==> src/rtl/uart_tx_arb_pkg.sv <==
// Shared types and helpers for the uart_tx round-robin arbiter.
package uart_tx_arb_pkg;

    localparam int DEF_DATA_W = 8;

    typedef enum logic [2:0] {
        IDLE    = 3'd0,
        ISSUE   = 3'd1,
        XFER    = 3'd2,
        RELEASE = 3'd3,
        LOCKED  = 3'd4
    } arb_state_t;

    function automatic int wrap_inc(input int idx, input int n);
        return (idx + 1 >= n) ? 0 : idx + 1;
    endfunction

endpackage

==> src/rtl/uart_tx_arbiter_rr_pick.sv <==
// Round-robin picker: first asserted request at or after rr_ptr, wrapping modulo N_REQ.
module rr_pick #(
    parameter int N_REQ = 3,
    parameter int IDX_W = 2
) (
    input  logic [N_REQ-1:0] req,
    input  logic [IDX_W-1:0] rr_ptr,
    output logic [IDX_W-1:0] pick,
    output logic             any
);

    logic [2*N_REQ-1:0] rot;
    int                 sum;

    // Doubling the vector lets a plain shift act as a rotation
    assign rot = {req, req} >> rr_ptr;

    always_comb begin
        pick = '0;
        any  = 1'b0;
        sum  = 0;
        for (int k = N_REQ - 1; k >= 0; k--) begin
            if (rot[k]) begin
                sum  = int'(rr_ptr) + k;
                any  = 1'b1;
                pick = IDX_W'((sum >= N_REQ) ? sum - N_REQ : sum);
            end
        end
    end

endmodule

==> src/rtl/uart_tx_arbiter.sv <==
// Shares one uart_tx among N_REQ requesters, round-robin with per-requester message lock.
// Optional idle-lock watchdog and lock_timeout port: define UART_TX_ARB_LOCK_TIMEOUT_EN.
module uart_tx_arbiter
    import uart_tx_arb_pkg::*;
#(
    parameter int N_REQ       = 3,
    parameter int DATA_W      = DEF_DATA_W,
    parameter int IDX_W       = 2,
    parameter int TIMEOUT_CYC = 1000000
) (
    input  logic                    clk,
    input  logic                    rst,
    input  logic [N_REQ-1:0]        req_start,
    input  logic [N_REQ*DATA_W-1:0] req_data,
    input  logic [N_REQ-1:0]        req_lock,
    output logic [N_REQ-1:0]        req_busy,
    input  logic                    uart_tx_busy,
    output logic                    uart_tx_start,
    output logic [DATA_W-1:0]       uart_tx_data,
    output logic                    grant_valid,
    output logic [IDX_W-1:0]        grant_idx
`ifdef UART_TX_ARB_LOCK_TIMEOUT_EN
    ,
    output logic                    lock_timeout
`endif
);

    arb_state_t       state;
    logic [IDX_W-1:0] rr_ptr;
    logic [IDX_W-1:0] pick;
    logic             any_req;
    logic             issue_go;
    logic [IDX_W-1:0] issue_idx;
    logic             owner_req;
    logic             owner_lock;
    logic [IDX_W-1:0] next_ptr;

`ifdef UART_TX_ARB_LOCK_TIMEOUT_EN
    localparam int CNT_W = $clog2(TIMEOUT_CYC + 1);
    logic [CNT_W-1:0] idle_cnt;
`endif

    rr_pick #(
        .N_REQ (N_REQ),
        .IDX_W (IDX_W)
    ) u_rr_pick (
        .req    (req_start),
        .rr_ptr (rr_ptr),
        .pick   (pick),
        .any    (any_req)
    );

    assign owner_req  = req_start[grant_idx];
    assign owner_lock = req_lock[grant_idx];
    assign next_ptr   = IDX_W'(wrap_inc(int'(grant_idx), N_REQ));

    // A stale busy from uart_tx blocks any new issue, locked or not
    always_comb begin
        issue_go  = 1'b0;
        issue_idx = pick;
        if (state == IDLE) begin
            issue_go = any_req && !uart_tx_busy;
        end else if (state == LOCKED) begin
            issue_idx = grant_idx;
            issue_go  = owner_req && !uart_tx_busy;
        end
    end

    always_ff @(posedge clk) begin
        if (rst) begin
            state         <= IDLE;
            rr_ptr        <= '0;
            grant_valid   <= 1'b0;
            grant_idx     <= '0;
            uart_tx_start <= 1'b0;
            uart_tx_data  <= '0;
            req_busy      <= '0;
`ifdef UART_TX_ARB_LOCK_TIMEOUT_EN
            idle_cnt      <= '0;
            lock_timeout  <= 1'b0;
`endif
        end else begin
`ifdef UART_TX_ARB_LOCK_TIMEOUT_EN
            lock_timeout <= 1'b0;
            if (state != LOCKED || owner_req)
                idle_cnt <= '0;
            else
                idle_cnt <= idle_cnt + 1'b1;
`endif
            case (state)
                IDLE, LOCKED: begin
                    if (issue_go) begin
                        grant_valid         <= 1'b1;
                        grant_idx           <= issue_idx;
                        uart_tx_data        <= req_data[int'(issue_idx)*DATA_W +: DATA_W];
                        uart_tx_start       <= 1'b1;
                        req_busy            <= '0;
                        req_busy[issue_idx] <= 1'b1;
                        state               <= ISSUE;
                    end else if (state == LOCKED && !owner_lock) begin
                        rr_ptr      <= next_ptr;
                        grant_valid <= 1'b0;
                        state       <= IDLE;
                    end
`ifdef UART_TX_ARB_LOCK_TIMEOUT_EN
                    else if (state == LOCKED && idle_cnt == CNT_W'(TIMEOUT_CYC - 1)) begin
                        rr_ptr       <= next_ptr;
                        grant_valid  <= 1'b0;
                        lock_timeout <= 1'b1;
                        state        <= IDLE;
                    end
`endif
                end
                ISSUE: begin
                    if (uart_tx_busy) begin
                        uart_tx_start <= 1'b0;
                        state         <= XFER;
                    end
                end
                XFER: begin
                    if (!uart_tx_busy) begin
                        req_busy <= '0;
                        state    <= RELEASE;
                    end
                end
                RELEASE: begin
                    if (!owner_req) begin
                        if (owner_lock) begin
                            state <= LOCKED;
                        end else begin
                            rr_ptr      <= next_ptr;
                            grant_valid <= 1'b0;
                            state       <= IDLE;
                        end
                    end
                end
                default: begin
                    state         <= IDLE;
                    grant_valid   <= 1'b0;
                    grant_idx     <= '0;
                    uart_tx_start <= 1'b0;
                    uart_tx_data  <= '0;
                    req_busy      <= '0;
                end
            endcase
        end
    end

endmodule
==> config.mk <==
export PLATFORM = asap7
export DESIGN_NAME = uart_tx_arbiter
export DESIGN_NICKNAME = d
export VERILOG_FILES = /design/src/rtl/uart_tx_arb_pkg.sv /design/src/rtl/uart_tx_arbiter_rr_pick.sv /design/src/rtl/uart_tx_arbiter.sv
export SDC_FILE = /design/constraint.sdc
export NUM_CORES = 1
export LEC_CHECK = 0
export ABC_CLOCK_PERIOD_IN_PS = 350
export BUFFER_PORTS_ARGS = -buffer_cell BUFx2_ASAP7_75t_R
export CAP_MARGIN = 40
export CORE_ASPECT_RATIO = 0.75
export CORE_MARGIN = 1.5
export CORE_UTILIZATION = 54
export CORNER = TC
export CTS_CLUSTER_SIZE = 14
export DETAILED_ROUTE_END_ITERATION = 12
export MAX_ROUTING_LAYER = M5
export PLACE_DENSITY = 0.84
export SYNTH_ARGS = -nofsm -noshare
export SYNTH_HDL_FRONTEND = slang
export SYNTH_SLANG_ARGS = --single-unit
==> constraint.sdc <==
# times in ps, capacitances in fF
create_clock -name clk -period 350 [get_ports clk]
set_clock_uncertainty 15 [all_clocks]
set_input_delay 35 -clock clk [delete_from_list [all_inputs] [get_ports clk]]
set_output_delay 35 -clock clk [all_outputs]
set_load 0.5 [all_outputs]
# [Word level (Yosys, flattened, before mapping)]
# Index checks and enable logic that the tools add are counted.
[classes] muxes=47 n_addsub=6 shifts=2 n_lt_le_gt_ge=7 n_reduce_logical=19 eq_ne=12 bitwise=4
[op_table] operator="2-bit 2-to-1 mux" count=14
[op_table] operator="3-bit 2-to-1 mux" count=8
[op_table] operator="24-bit by 6-bit variable part select with 8-bit output" count=1
[op_table] operator="8-bit case mux with 2 select lines" count=1
[op_table] operator="1-bit 2-to-1 mux" count=14
[op_table] operator="2-bit != test (second input constant)" count=7
[op_table] operator="3-bit case mux with 4 select lines" count=1
[op_table] operator="3-bit by 2-bit greater-or-equal comparator with 1-bit output (second input constant)" count=3
[op_table] operator="3-bit case mux with 3 select lines" count=1
[op_table] operator="8-bit 2-to-1 mux" count=1
[op_table] operator="2-bit case mux with 2 select lines" count=2
[op_table] operator="4-bit AND reduction" count=2
[op_table] operator="2-bit OR reduction" count=4
[op_table] operator="2-bit by 1-bit adder with 3-bit output (second input constant)" count=2
[op_table] operator="3-bit by 2-bit == test with 1-bit output (second input constant)" count=2
[op_table] operator="2-bit by 3-bit < comparator with 1-bit output (second input constant)" count=2
[op_table] operator="1-bit case mux with 3 select lines" count=2
[op_table] operator="3-bit AND reduction" count=2
[op_table] operator="6-bit by 2-bit right shift with 3-bit output" count=1
[op_table] operator="5-bit AND reduction" count=1
[op_table] operator="1-bit binary-select mux with 2-bit select" count=2
[op_table] operator="1-bit logical AND" count=4
[op_table] operator="1-bit NOT" count=4
[op_table] operator="2-bit by 1-bit subtractor with 2-bit output (second input constant)" count=2
[op_table] operator="13 further kinds" count=14
[word_totals] in_bits=33 out_inout_bits=15 ff_bits=20 elab_cells=104

# [Depth between registers and ports, before layout]
# Gate-level depths: netlist of the first run.
[depth] depth_word=14 depth_mapped=8 depth_no_buf=6

# [Modules after synthesis]
# Synthesis of the first run repeated with hierarchy kept, for this count alone.
[unflattened] cells_unflattened=169 area_unflattened_um2=20.193
[by_module_without_submodules] module="uart_tx_arbiter" n_inst=1 seq_area_each_um2=5.832 cells_per_inst=161 area_each_um2=19.450
[by_module_without_submodules] module="rr_pick" n_inst=1 seq_area_each_um2=0.000 cells_per_inst=8 area_each_um2=0.744

# [Least setup slack after synthesis of the first run]
# Ideal clock, no wire load.
[synth_timing] path_kind="register to register" startpoint="reg grant_idx[0]" endpoint="reg state[1]" n_path_buf=1 synth_period_minus_slack_ps=315.3 path_stages_with_launch=8 setup_slack_ps=34.7 arrival_time_ps=279.6 required_ps=314.3 setup_time_ps=20.7 cell_sequence="DFFHQNx1 > AND2x2 > AO21x1 > AO221x1 > OA211x2 > BUFx6f > OR5x1 > NAND2x1"
[synth_between] elab_chain_cells=7 elab_cells_between_ends=14 cone_classes="2 x eq/ne; 8 x mux; 4 x reduce/logical"
[synth_lines] item="start: declaration" line="uart_tx_arbiter.sv:21" source="output logic [IDX_W-1:0] grant_idx"
[synth_lines] item="start signal: assignment" line="uart_tx_arbiter.sv:94" source="grant_idx <= issue_idx;"
[synth_lines] item="1-bit binary-select mux with 2-bit select" line="uart_tx_arbiter.sv:53" source="assign owner_req = req_start[grant_idx];"
[synth_lines] item="1-bit 2-to-1 mux (implied by the code)" line="uart_tx_arbiter.sv:53"
[synth_lines] item="1-bit logical AND" line="uart_tx_arbiter.sv:65" source="issue_go = owner_req && !uart_tx_busy;"
[synth_lines] item="1-bit 2-to-1 mux" line="uart_tx_arbiter.sv:63" source="end else if (state == LOCKED) begin"
[synth_lines] item="1-bit 2-to-1 mux" line="uart_tx_arbiter.sv:61" source="if (state == IDLE) begin"
[synth_lines] item="3-bit != test (no source line) or 3-bit 2-to-1 mux (tied branches)"
[synth_lines] item="4-bit AND reduction (no source line) or 3-bit case mux with 4 select lines (tied branches)"
[synth_lines] item="end signal: assignment" line="uart_tx_arbiter.sv:71" source="state <= IDLE;"
[synth_lines] item="end signal: assignment" line="uart_tx_arbiter.sv:99" source="state <= ISSUE;"
[synth_lines] item="end signal: assignment" line="uart_tx_arbiter.sv:103" source="state <= IDLE;"
[synth_lines] item="end: declaration" line="uart_tx_arbiter.sv:28" source="arb_state_t state;"
# Parallel ways exist; a longest one is shown, timed or not. The select of a mux whose other input is x is not followed.
# A chain may end at the register's enable or synchronous reset.

# [Final worst setup path of the first run]
[layout_timing] startpoint="reg grant_idx[0]" endpoint="reg uart_tx_data[1]"
[layout_between] elab_chain_cells=7 elab_cells_between_ends=12 cone_classes="1 x eq/ne; 1 x shift; 8 x mux; 2 x reduce/logical"
[layout_lines] item="parallel branches: the longest is 7 deep, another holds 24-bit by 6-bit variable part select with 8-bit output"
[layout_lines] item="end signal: assignment" line="uart_tx_arbiter.sv:95" source="uart_tx_data <= req_data[int'(issue_idx)*DATA_W +: DATA_W];"
[layout_lines] item="end: declaration" line="uart_tx_arbiter.sv:19" source="output logic [DATA_W-1:0] uart_tx_data,"
# Parallel ways; which one is timed is not known. The select of a mux whose other input is x is not followed.

==> results of run 1 <==
[synthesized netlist by cell type (5+ instances only)]
master,count
NAND2x1,7
OR3x1,17
OA211x2,10
NOR2x1,5
OA21x2,13
DFFHQNx1,20
AO21x1,10
AOI22x1,9
INVx1,23
BUFx2,7
AND2x2,9
OAI22x1,9
AND5x1,10
AO22x1,8
[power groups by stage]
stage / Sequential, mW / Clock [mW] / Combinational (mW)
final: 0.103 / 0.0333 / 0.119
after global routing: 0.104 / 0.0359 / 0.125
after CTS: 0.103 / 0.0337 / 0.119
after detailed placement: 0.107 / 0 / 0.117
after global placement: 0.106 / 0 / 0.116
after floorplan: 0.0996 / 0 / 0.106
[worst max-delay path, delay by kind of cell, from the launching register on]
family	cells	cell delay, ps
AO/OA/AOI/OAI	3	94
flip-flops	1	81
AND/OR/NAND/NOR	3	134
[registers in the layout, indices dropped and copies added, names as in the netlist]
name           count
uart_tx_data       8
uart_tx_start      1
state              3
grant_idx          2
req_busy           3
grant_valid        1
rr_ptr             2
[layout by cell type, fill, tap and decap left out, drive strengths merged, types with 4 or more instances in the layout]
cell     n
AND2     9
AND5    10
AO21    10
AO22     8
AO32     4
AOI21    4
AOI22    9
BUF     63
DFFHQN  20
INV     27
NAND2    7
NOR2     5
OA21    13
OA211   10
OAI22    9
OR2      5
OR3     17
[metal layers]
layer | vias up | wire length (um) | track usage [%]
M1 | 847 | - | -
M2 | 1095 | 222 | 18.2
M3 | 152 | 242 | 13.0
M4 | 28 | 63 | 2.84
M5 | 0 | 26 | 2.66
M6 | 0 | 0 | -
M7 | - | 0 | -
[logic make-up (layout without fill, tap and decap cells)]
group,Yosys count,in the layout
buffers and inverters,38,90
flip-flops,20,20
AO/OA/AOI/OAI,75,75
AND/OR/NAND/NOR,63,63
[worst paths after layout]
kind / startpoint / endpoint / slack [ps] / cells after the start
worst max register to register: grant_idx[0]$_SDFFE_PP0P_ / uart_tx_data[1]$_SDFFE_PP0P_ / 9 / 6
worst max-delay path: grant_idx[0]$_SDFFE_PP0P_ / uart_tx_data[1]$_SDFFE_PP0P_ / 9 / 6
worst min register to register: uart_tx_data[7]$_SDFFE_PP0P_ / uart_tx_data[7]$_SDFFE_PP0P_ / 36 / 1
worst min-delay path: req_data[14] / uart_tx_data[6]$_SDFFE_PP0P_ / 3 / 4
[cell type report]
type                       instances  area [um2]  share of cell area (%)
clock buffer                       3       0.219                   0.777
clock inverter                     1      0.0729                   0.259
multi-input combinational        138        15.2                    53.9
tap                               40        1.17                    4.14
inverter                          26        1.27                    4.51
sequential                        20        5.83                    20.7
timing repair buffer              60        4.43                    15.7
==> results.tsv, run 1 <==
stage	metric	value	unit
timing	Setup WS post-layout	9.11	ps
detailed_routing	vias	2122	
power_and_ir_drop	PwrDens	9080	mW/mm2
detailed_routing	WL final	555	um
detailed_routing	starting DRC count in detailed routing	87	
layout	nets	282	
layout	post-route cell area	28.2	um2
setup_path	critical path data required time	369	ps
floorplan	Starting Density	57.6	%
power_and_ir_drop	Leak	24.4	nW
timing	Fin. Hold Viols	0	
synthesis	Synth Instances	196	
layout	Area Overhead vs Synth	19.8	%
layout	final cell count without fillers	288	
synthesis	Mean Syn Cell Area	0.120	um2
setup_path	Critical Path Source Type	flop	
setup_path	cell mode on critical path	AND2x2	
power_and_ir_drop	register share of total power	40.4	%
cts	CTS resizes	0	
placed_design	dpl cells	275	
cts	Max clock buf depth	2	
synthesis	area leader, netlist	DFFHQNx1	
synthesis	Adder-Cell Fraction of Synth Area	0	%
layout	Post-Route Utilization	69.0	%
synthesis	leading post-synthesis cells by cell area	DFFHQNx1 (25%), OR3x1 (6.3%), OA21x2 (5.6%)	
run	# Max-Cap Violations	0	
setup_path	Max stage delay on crit path	81	ps
detailed_routing	Via density	7.37	
synthesis	top cell type's share of synthesized area	24.8	%
detailed_routing	DRC viols	0	
global_route	vias in the first global route	1936	
detailed_routing	DR WL/cell	1.93	um
power_and_ir_drop	switch share	39.2	%
layout	filler instances	232	
setup_path	crit path cell chain	AND2x2 -> AO21x1 -> AO221x2 -> AND2x2 -> OR3x1 -> OAI22x1	
power_and_ir_drop	Comb pwr share	46.6	%
synthesis	Post-synth ARST share	0	%
setup_path	CP max stage cell	DFFHQNx1	
global_route	GRT Residual Overflow	0	
timing	Worst slew margin	65.3	%
floorplan	standard-cell row count	20	
layout	share of cells above drive strength 1	42.3	%
timing	fmax	2930	MHz
timing	Hold Slack	3.35	ps
placed_design	# port buffers	47	
global_route	first-pass GRT wire length	901	um
status	status	completed	
cts	CTS root buf	BUFx2	
power_and_ir_drop	Net Switching	0.100	mW
global_route	GRT Util Overall	9.73	%
timing	period utilisation layout	97.4	%
synthesis	Synth Net Count	229	
synthesis	post-synthesis compound-gate area fraction	39.2	%
detailed_routing	Final ANT Viol Nets	0	
synthesis	xor and xnor area share after synthesis	0	%
cts	CTS Hold Bufs	9	
synthesis	top_reg_cell synth	DFFHQNx1	
timing	setup violators final	0	
floorplan	io pins	48	
timing	final period demand of the worst path	341	ps
synthesis	register area share after synthesis	24.8	%
synthesis	simple-gate portion of the synthesized area	25.3	%
floorplan	chip height	8.71	um
cts	Clk Latency, worst-skew pair	49	ps
timing	setup_tns	0	ps
setup_path	crit path DAT	359	ps
floorplan	die footprint	92.5	um2
placed_design	worst slack, placed	20.2	ps
power_and_ir_drop	VDD IR max	3670	uV
cts	Post-CTS Setup Bufs	0	
power_and_ir_drop	Pwr Total	0.256	mW
cts	CTS H-Tree Depth	1	
hold_path	HP Class	primary input to flop	
power_and_ir_drop	Pint	0.156	mW
timing	unrepaired setup endpoints after global routing	false	
setup_path	WS Path Type	flop to flop	
synthesis	Synth Register Bits	20	
timing	Slew Viols, Final	0	
detailed_routing	TritonRoute pass-1 iters	3	
floorplan	die width	10.6	um
placed_design	global placement routability congestion	0.563	
setup_path	critical path fanouts, max	8	
cts	Inserted Clock Buffers	3	
placed_design	post-detail-place hpwl	434	um
synthesis	Mapped Area	23.5	um2
cts	Clock Sinks	20	
synthesis	largest family of logic cells by synthesized area	compound AO/OA/AOI/OAI gates	
floorplan	core area	40.8	um2
synthesis	synth unique cells	32	
cts	CTS tree	built	
layout	Ant. Diodes	0	
cts	Worst-path clk slew	39	ps
timing	Worst-Margin Slew	111	ps
power_and_ir_drop	Clk pwr share	13.0	%
placed_design	placed cell areas	27.2	um2
setup_path	Worst setup EP type	flop	
synthesis	Yosys warnings	1	
global_route	largest net degree at the start of global routing	18	
Power figures use the tool's default switching activity.
==> inputs of run 2 (changes only) <==
--- a/config.mk
+++ b/config.mk
@@ -16,6 +16,7 @@
 export DETAILED_ROUTE_END_ITERATION = 12
 export MAX_ROUTING_LAYER = M5
 export PLACE_DENSITY = 0.84
+export REMOVE_ABC_BUFFERS = 1
 export SYNTH_ARGS = -nofsm -noshare
 export SYNTH_HDL_FRONTEND = slang
 export SYNTH_SLANG_ARGS = --single-unit
==> run 2 against run 1 <==
Wire length is 1.8% higher. Count of clock-buffer cells in the layout stayed put. Critical path depth stayed put. Flip-flop and latch count stayed put. Fmax is 0.36% lower. Clock power hardly changed. Final area is 0.93% higher. Die area stayed put. Power is 2.9% higher. Sequential share of layout area is 0.19 points lower. Worst setup slack worse by 1.2 ps. Largest power group unchanged.
==> results.tsv, run 2 (same netlist as run 1, synthesis figures left out) <==
stage	metric	value	unit
hold_path	HP Class	primary input to flop	
timing	setup_tns	0	ps
cts	Clock Sinks	20	
layout	Top Registers	uart_tx_data x8, req_busy x3, state x3	
setup_path	Buf+Inv Stages, Crit Path	0	
power_and_ir_drop	PwrDens	9260	mW/mm2
detailed_routing	vias	2149	
setup_path	crit path DAT	360	ps
floorplan	chip height	8.71	um
layout	share of cells above drive strength 1	43.0	%
timing	Worst slew margin	64.6	%
layout	post-route cell area	28.4	um2
floorplan	standard-cell row count	20	
floorplan	die width	10.6	um
timing	fmax	2920	MHz
layout	nets	285	
detailed_routing	Final ANT Viol Nets	0	
detailed_routing	Via density	7.38	
timing	Worst-Margin Slew	113	ps
floorplan	core area	40.8	um2
placed_design	# port buffers	47	
detailed_routing	WL final	565	um
layout	Biggest register	uart_tx_data	
timing	unrepaired setup endpoints after global routing	false	
cts	CTS tree	built	
setup_path	critical path's top delay family	simple AND/OR/NAND/NOR gates	
cts	Inserted Clock Buffers	3	
placed_design	worst slack, placed	20.9	ps
cts	Clk Latency, worst-skew pair	49	ps
run	# Max-Cap Violations	0	
timing	period utilisation layout	97.7	%
timing	Slew Viols, Final	0	
global_route	GRT Residual Overflow	0	
global_route	largest net degree at the start of global routing	18	
setup_path	Worst setup EP type	flop	
cts	CTS root buf	BUFx2	
hold_path	hold_sp	req_data[14]	
setup_path	Critical Path Source Type	flop	
setup_path	CP max stage cell	DFFHQNx1	
setup_path	critical path fanouts, max	8	
placed_design	post-detail-place hpwl	440	um
timing	Fin. Hold Viols	0	
setup_path	FF-to-FF Start	grant_idx[0]$_SDFFE_PP0P_	
setup_path	cell mode on critical path	AND2x2	
layout	most frequent cells in the layout	BUFx2 (59), INVx1 (23), DFFHQNx1 (20)	
floorplan	io pins	48	
detailed_routing	TritonRoute pass-1 iters	2	
setup_path	crit path from	grant_idx[0]$_SDFFE_PP0P_	
layout	commonest non-fill, non-tap cell in the layout	BUFx2	
placed_design	global placement routability congestion	0.558	
power_and_ir_drop	Leak	24.9	nW
timing	setup violators final	0	
floorplan	Starting Density	57.6	%
detailed_routing	DR WL/cell	1.94	um
floorplan	die footprint	92.5	um2
setup_path	WS Path Type	flop to flop	
global_route	first-pass GRT wire length	913	um
layout	Ant. Diodes	0	
power_and_ir_drop	VDD IR max	3300	uV
timing	Setup WS post-layout	7.89	ps
cts	Max clock buf depth	2	
layout	Largest register FFs	8	
detailed_routing	starting DRC count in detailed routing	25	
setup_path	crit path cell chain	AND2x2 -> AO21x1 -> AO221x2 -> AND2x2 -> OR3x1 -> OAI22x1	
cts	Worst-path clk slew	40	ps
timing	final period demand of the worst path	342	ps
status	status	completed	
cts	CTS H-Tree Depth	1	
setup_path	Max stage delay on crit path	82	ps
setup_path	critical path data required time	368	ps
global_route	GRT Util Overall	9.51	%
cts	CTS resizes	0	
layout	Area Overhead vs Synth	20.9	%
placed_design	placed cell areas	27.5	um2
detailed_routing	DRC viols	0	
global_route	vias in the first global route	1955	
[run 2: worst paths after layout]
check,to,cells past startpoint,slack [ps]
min reg2reg,uart_tx_data[1]$_SDFFE_PP0P_,1,36
min,uart_tx_data[6]$_SDFFE_PP0P_,4,4
max,uart_tx_data[2]$_SDFFE_PP0P_,6,8
max reg2reg,uart_tx_data[2]$_SDFFE_PP0P_,6,8
[run 2: power by group]
part | leakage, nW | internal (mW) | switching [mW] | total, mW
clock network | 0.281 | 0.0101 | 0.0233 | 0.0334
logic | 20.1 | 0.0613 | 0.0674 | 0.129
registers | 4.45 | 0.0896 | 0.0114 | 0.101
total | 24.9 | 0.161 | 0.102 | 0.263
[run 2: metrics by stage]
| step | power, mW | utilization [%] | cells | hold WS (ps) |
|---|---|---|---|---|
| CTS | 0.262 | 69.6 | 291 | 3.96 |
| global route | 0.271 | 69.6 | 291 | 3.33 |
| detailed placement | 0.230 | 67.3 | 278 | 37.4 |
| floorplan | 0.190 | - | 184 | 14.7 |
| finish | 0.263 | 69.6 | 291 | 4.44 |
| global placement | 0.229 | 67.3 | 278 | 36.9 |
[run 2: layout make-up]
cell class,count,area (um2)
Multi-Input combinational cell,138,15.2
Fill cell,235,12.4
Sequential cell,20,5.83
Timing Repair Buffer,63,4.69
Inverter,26,1.27
Tap cell,40,1.17
Clock buffer,3,0.219
Clock inverter,1,0.0729
[run 2: repair_timing]
item	CTS	global route
hold buffers	9	0
setup buffers	0	0
endpoints found under the hold margin	10	0
[run 2: per-layer routing]
metal	wire (um)	global-route usage (%)	vias to the layer above
M1	-	-	853
M6	0	-	0
M7	0	-	-
M3	256	13.8	176
M5	19	1.67	0
M2	227	17.9	1087
M4	60	2.10	33
[run 2: worst reg2reg max path, delay by kind of cell (launching register included)]
family           cells  stage delay, ps
AND/OR/NAND/NOR      3             135
flip-flops           1              82
AO/OA/AOI/OAI        3              95
==> inputs of run 3 (changes only) <==
--- a/config.mk
+++ b/config.mk
@@ -17,6 +17,7 @@
 export MAX_ROUTING_LAYER = M5
 export PLACE_DENSITY = 0.84
 export REMOVE_ABC_BUFFERS = 1
+export SETUP_SLACK_MARGIN = 20.0
 export SYNTH_ARGS = -nofsm -noshare
 export SYNTH_HDL_FRONTEND = slang
 export SYNTH_SLANG_ARGS = --single-unit
==> run 3 against run 2 <==
Sequential share of layout area about the same. Clock power barely moved. Combinational power hardly changed. Final cell count unchanged. Register-to-register slack improved by 23 ps. Count of clock-buffer cells in the layout is the same. Global-route usage stayed put. First-iteration DRC count rose by 28%. Via count up 2.0%. Sequential power barely moved. Final area up 0.31%. Critical path depth unchanged.
==> results.tsv, run 3 (same netlist as run 1, synthesis figures left out) <==
stage	metric	value	unit
setup_path	R2R depth	6	
setup_path	crit path DAT	338	ps
timing	Worst-Margin Slew	111	ps
cts	CTS root buf	BUFx2	
timing	Worst slew margin	65.4	%
timing	Hold Slack	3.91	ps
cts	Max clock buf depth	2	
timing	period utilisation layout	91.3	%
floorplan	io pins	48	
timing	setup violators final	0	
floorplan	standard-cell row count	20	
setup_path	critical path data required time	369	ps
setup_path	FF-to-FF Start	grant_idx[0]$_SDFFE_PP0P_	
global_route	GRT Residual Overflow	0	
power_and_ir_drop	Comb pwr share	49.1	%
layout	Biggest register	uart_tx_data	
power_and_ir_drop	Pint	0.162	mW
detailed_routing	starting DRC count in detailed routing	32	
placed_design	global placement routability congestion	0.558	
power_and_ir_drop	PwrDens	9270	mW/mm2
cts	Inserted Clock Buffers	3	
layout	Ant. Diodes	0	
global_route	vias in the first global route	1955	
layout	commonest non-fill, non-tap cell in the layout	BUFx2	
detailed_routing	Via density	7.54	
setup_path	crit path from	grant_idx[0]$_SDFFE_PP0P_	
detailed_routing	TritonRoute pass-1 iters	3	
cts	Worst-path clk slew	39	ps
setup_path	Worst setup EP type	flop	
cts	Clock Sinks	20	
setup_path	CP Capture Point	uart_tx_data[4]$_SDFFE_PP0P_	
power_and_ir_drop	register share of total power	38.2	%
layout	Largest register FFs	8	
status	status	completed	
timing	final period demand of the worst path	320	ps
layout	Top Registers	uart_tx_data x8, req_busy x3, state x3	
power_and_ir_drop	switch share	38.7	%
setup_path	reg2reg end	uart_tx_data[4]$_SDFFE_PP0P_	
setup_path	Reg2Reg Setup Slack	30	ps
floorplan	core area	40.8	um2
layout	Area Overhead vs Synth	21.3	%
placed_design	post-detail-place hpwl	440	um
detailed_routing	DR WL/cell	1.95	um
timing	unrepaired setup endpoints after global routing	false	
detailed_routing	vias	2193	
floorplan	Starting Density	57.6	%
global_route	GRT Util Overall	9.51	%
hold_path	HP Class	primary input to flop	
floorplan	die footprint	92.5	um2
timing	setup_tns	0	ps
floorplan	die width	10.6	um
setup_path	Max stage delay on crit path	83	ps
layout	share of cells above drive strength 1	43.8	%
power_and_ir_drop	Net Switching	0.102	mW
cts	CTS tree	built	
global_route	first-pass GRT wire length	913	um
power_and_ir_drop	Clk pwr share	12.6	%
cts	CTS H-Tree Depth	1	
detailed_routing	DRC viols	0	
power_and_ir_drop	VDD IR max	3310	uV
setup_path	critical path fanouts, max	8	
cts	Clk Latency, worst-skew pair	48	ps
setup_path	critical path's top delay family	simple AND/OR/NAND/NOR gates	
detailed_routing	Final ANT Viol Nets	0	
setup_path	Buf+Inv Stages, Crit Path	0	
setup_path	CP max stage cell	DFFHQNx2	
power_and_ir_drop	Pwr Total	0.264	mW
setup_path	WS Path Type	flop to flop	
layout	most frequent cells in the layout	BUFx2 (59), INVx1 (23), DFFHQNx1 (19)	
floorplan	chip height	8.71	um
setup_path	WP depth	6	
setup_path	crit path cell chain	AND2x2 -> AO21x1 -> AO221x2 -> AND2x4 -> OR3x2 -> OAI22x1	
global_route	largest net degree at the start of global routing	18	
detailed_routing	WL final	567	um
run	# Max-Cap Violations	0	
setup_path	Critical Path Source Type	flop	
placed_design	placed cell areas	27.5	um2
timing	Slew Viols, Final	0	
power_and_ir_drop	Leak	25.0	nW
timing	fmax	3130	MHz
layout	post-route cell area	28.5	um2
timing	Fin. Hold Viols	0	
layout	nets	285	
placed_design	# port buffers	47	
run 3: timing repair:
action / CTS / global route
hold buffers: 9 / 0
hold endpoints to repair: 10 / 0
cloned: 0 / 0
setup endpoints to repair: 8 / 8
pin swaps: 0 / 1
gates resized for setup: 1 / 2
setup buffers: 0 / 0
run 3: metrics by stage:
stage / instances / worst slack (ps) / util (%)
floorplan: 184 / 9.61 / -
global placement: 278 / 25.7 / 67.3
detailed placement: 278 / 20.9 / 67.3
CTS: 291 / 25.3 / 69.6
global route: 291 / 23.7 / 69.8
finish: 291 / 30.5 / 69.8
run 3: worst reg2reg max path: stages, from the launching register on:
cell and delay (ps):
DFFHQNx2 83, AND2x2 32, AO21x1 27, AO221x2 43
AND2x4 27, OR3x2 57, OAI22x1 22
run 3: area by class of cell:
class,count,area [um2]
fillers,230,12.3
clock inverters,1,0.0729
inverters,26,1.27
multi-input cells,138,15.2
flip-flops and latches,20,5.85
clock buffers,3,0.219
repair buffers,63,4.69
well taps,40,1.17
run 3: worst min-delay path by stage:
stage | slack (ps) | depth (start not counted) | startpoint | endpoint
2_1_floorplan | 15 | 1 | rst | grant_idx[0]$_SDFFE_PP0P_
3_3_place_gp | 37 | 1 | uart_tx_data[0]$_SDFFE_PP0P_ | uart_tx_data[0]$_SDFFE_PP0P_
3_5_place_dp | 37 | 1 | uart_tx_data[1]$_SDFFE_PP0P_ | uart_tx_data[1]$_SDFFE_PP0P_
4_1_cts | 4 | 4 | req_data[11] | uart_tx_data[3]$_SDFFE_PP0P_
5_1_grt | 3 | 4 | req_data[9] | uart_tx_data[1]$_SDFFE_PP0P_
6_report | 4 | 4 | req_data[11] | uart_tx_data[3]$_SDFFE_PP0P_
run 3: layer usage:
layer  wire, um  GRT usage (%)
M6            0              -
M3          255           13.8
M4           63           2.10
M2          228           17.9
M7            0              -
M5           19           1.67
run 3: power by group through the flow:
stage	clock, mW	combinational (mW)	sequential [mW]
3_5_place_dp	0	0.126	0.104
2_1_floorplan	0	0.0842	0.106
6_report	0.0333	0.130	0.101
5_1_grt	0.0349	0.136	0.102
3_3_place_gp	0	0.125	0.104
4_1_cts	0.0330	0.128	0.101
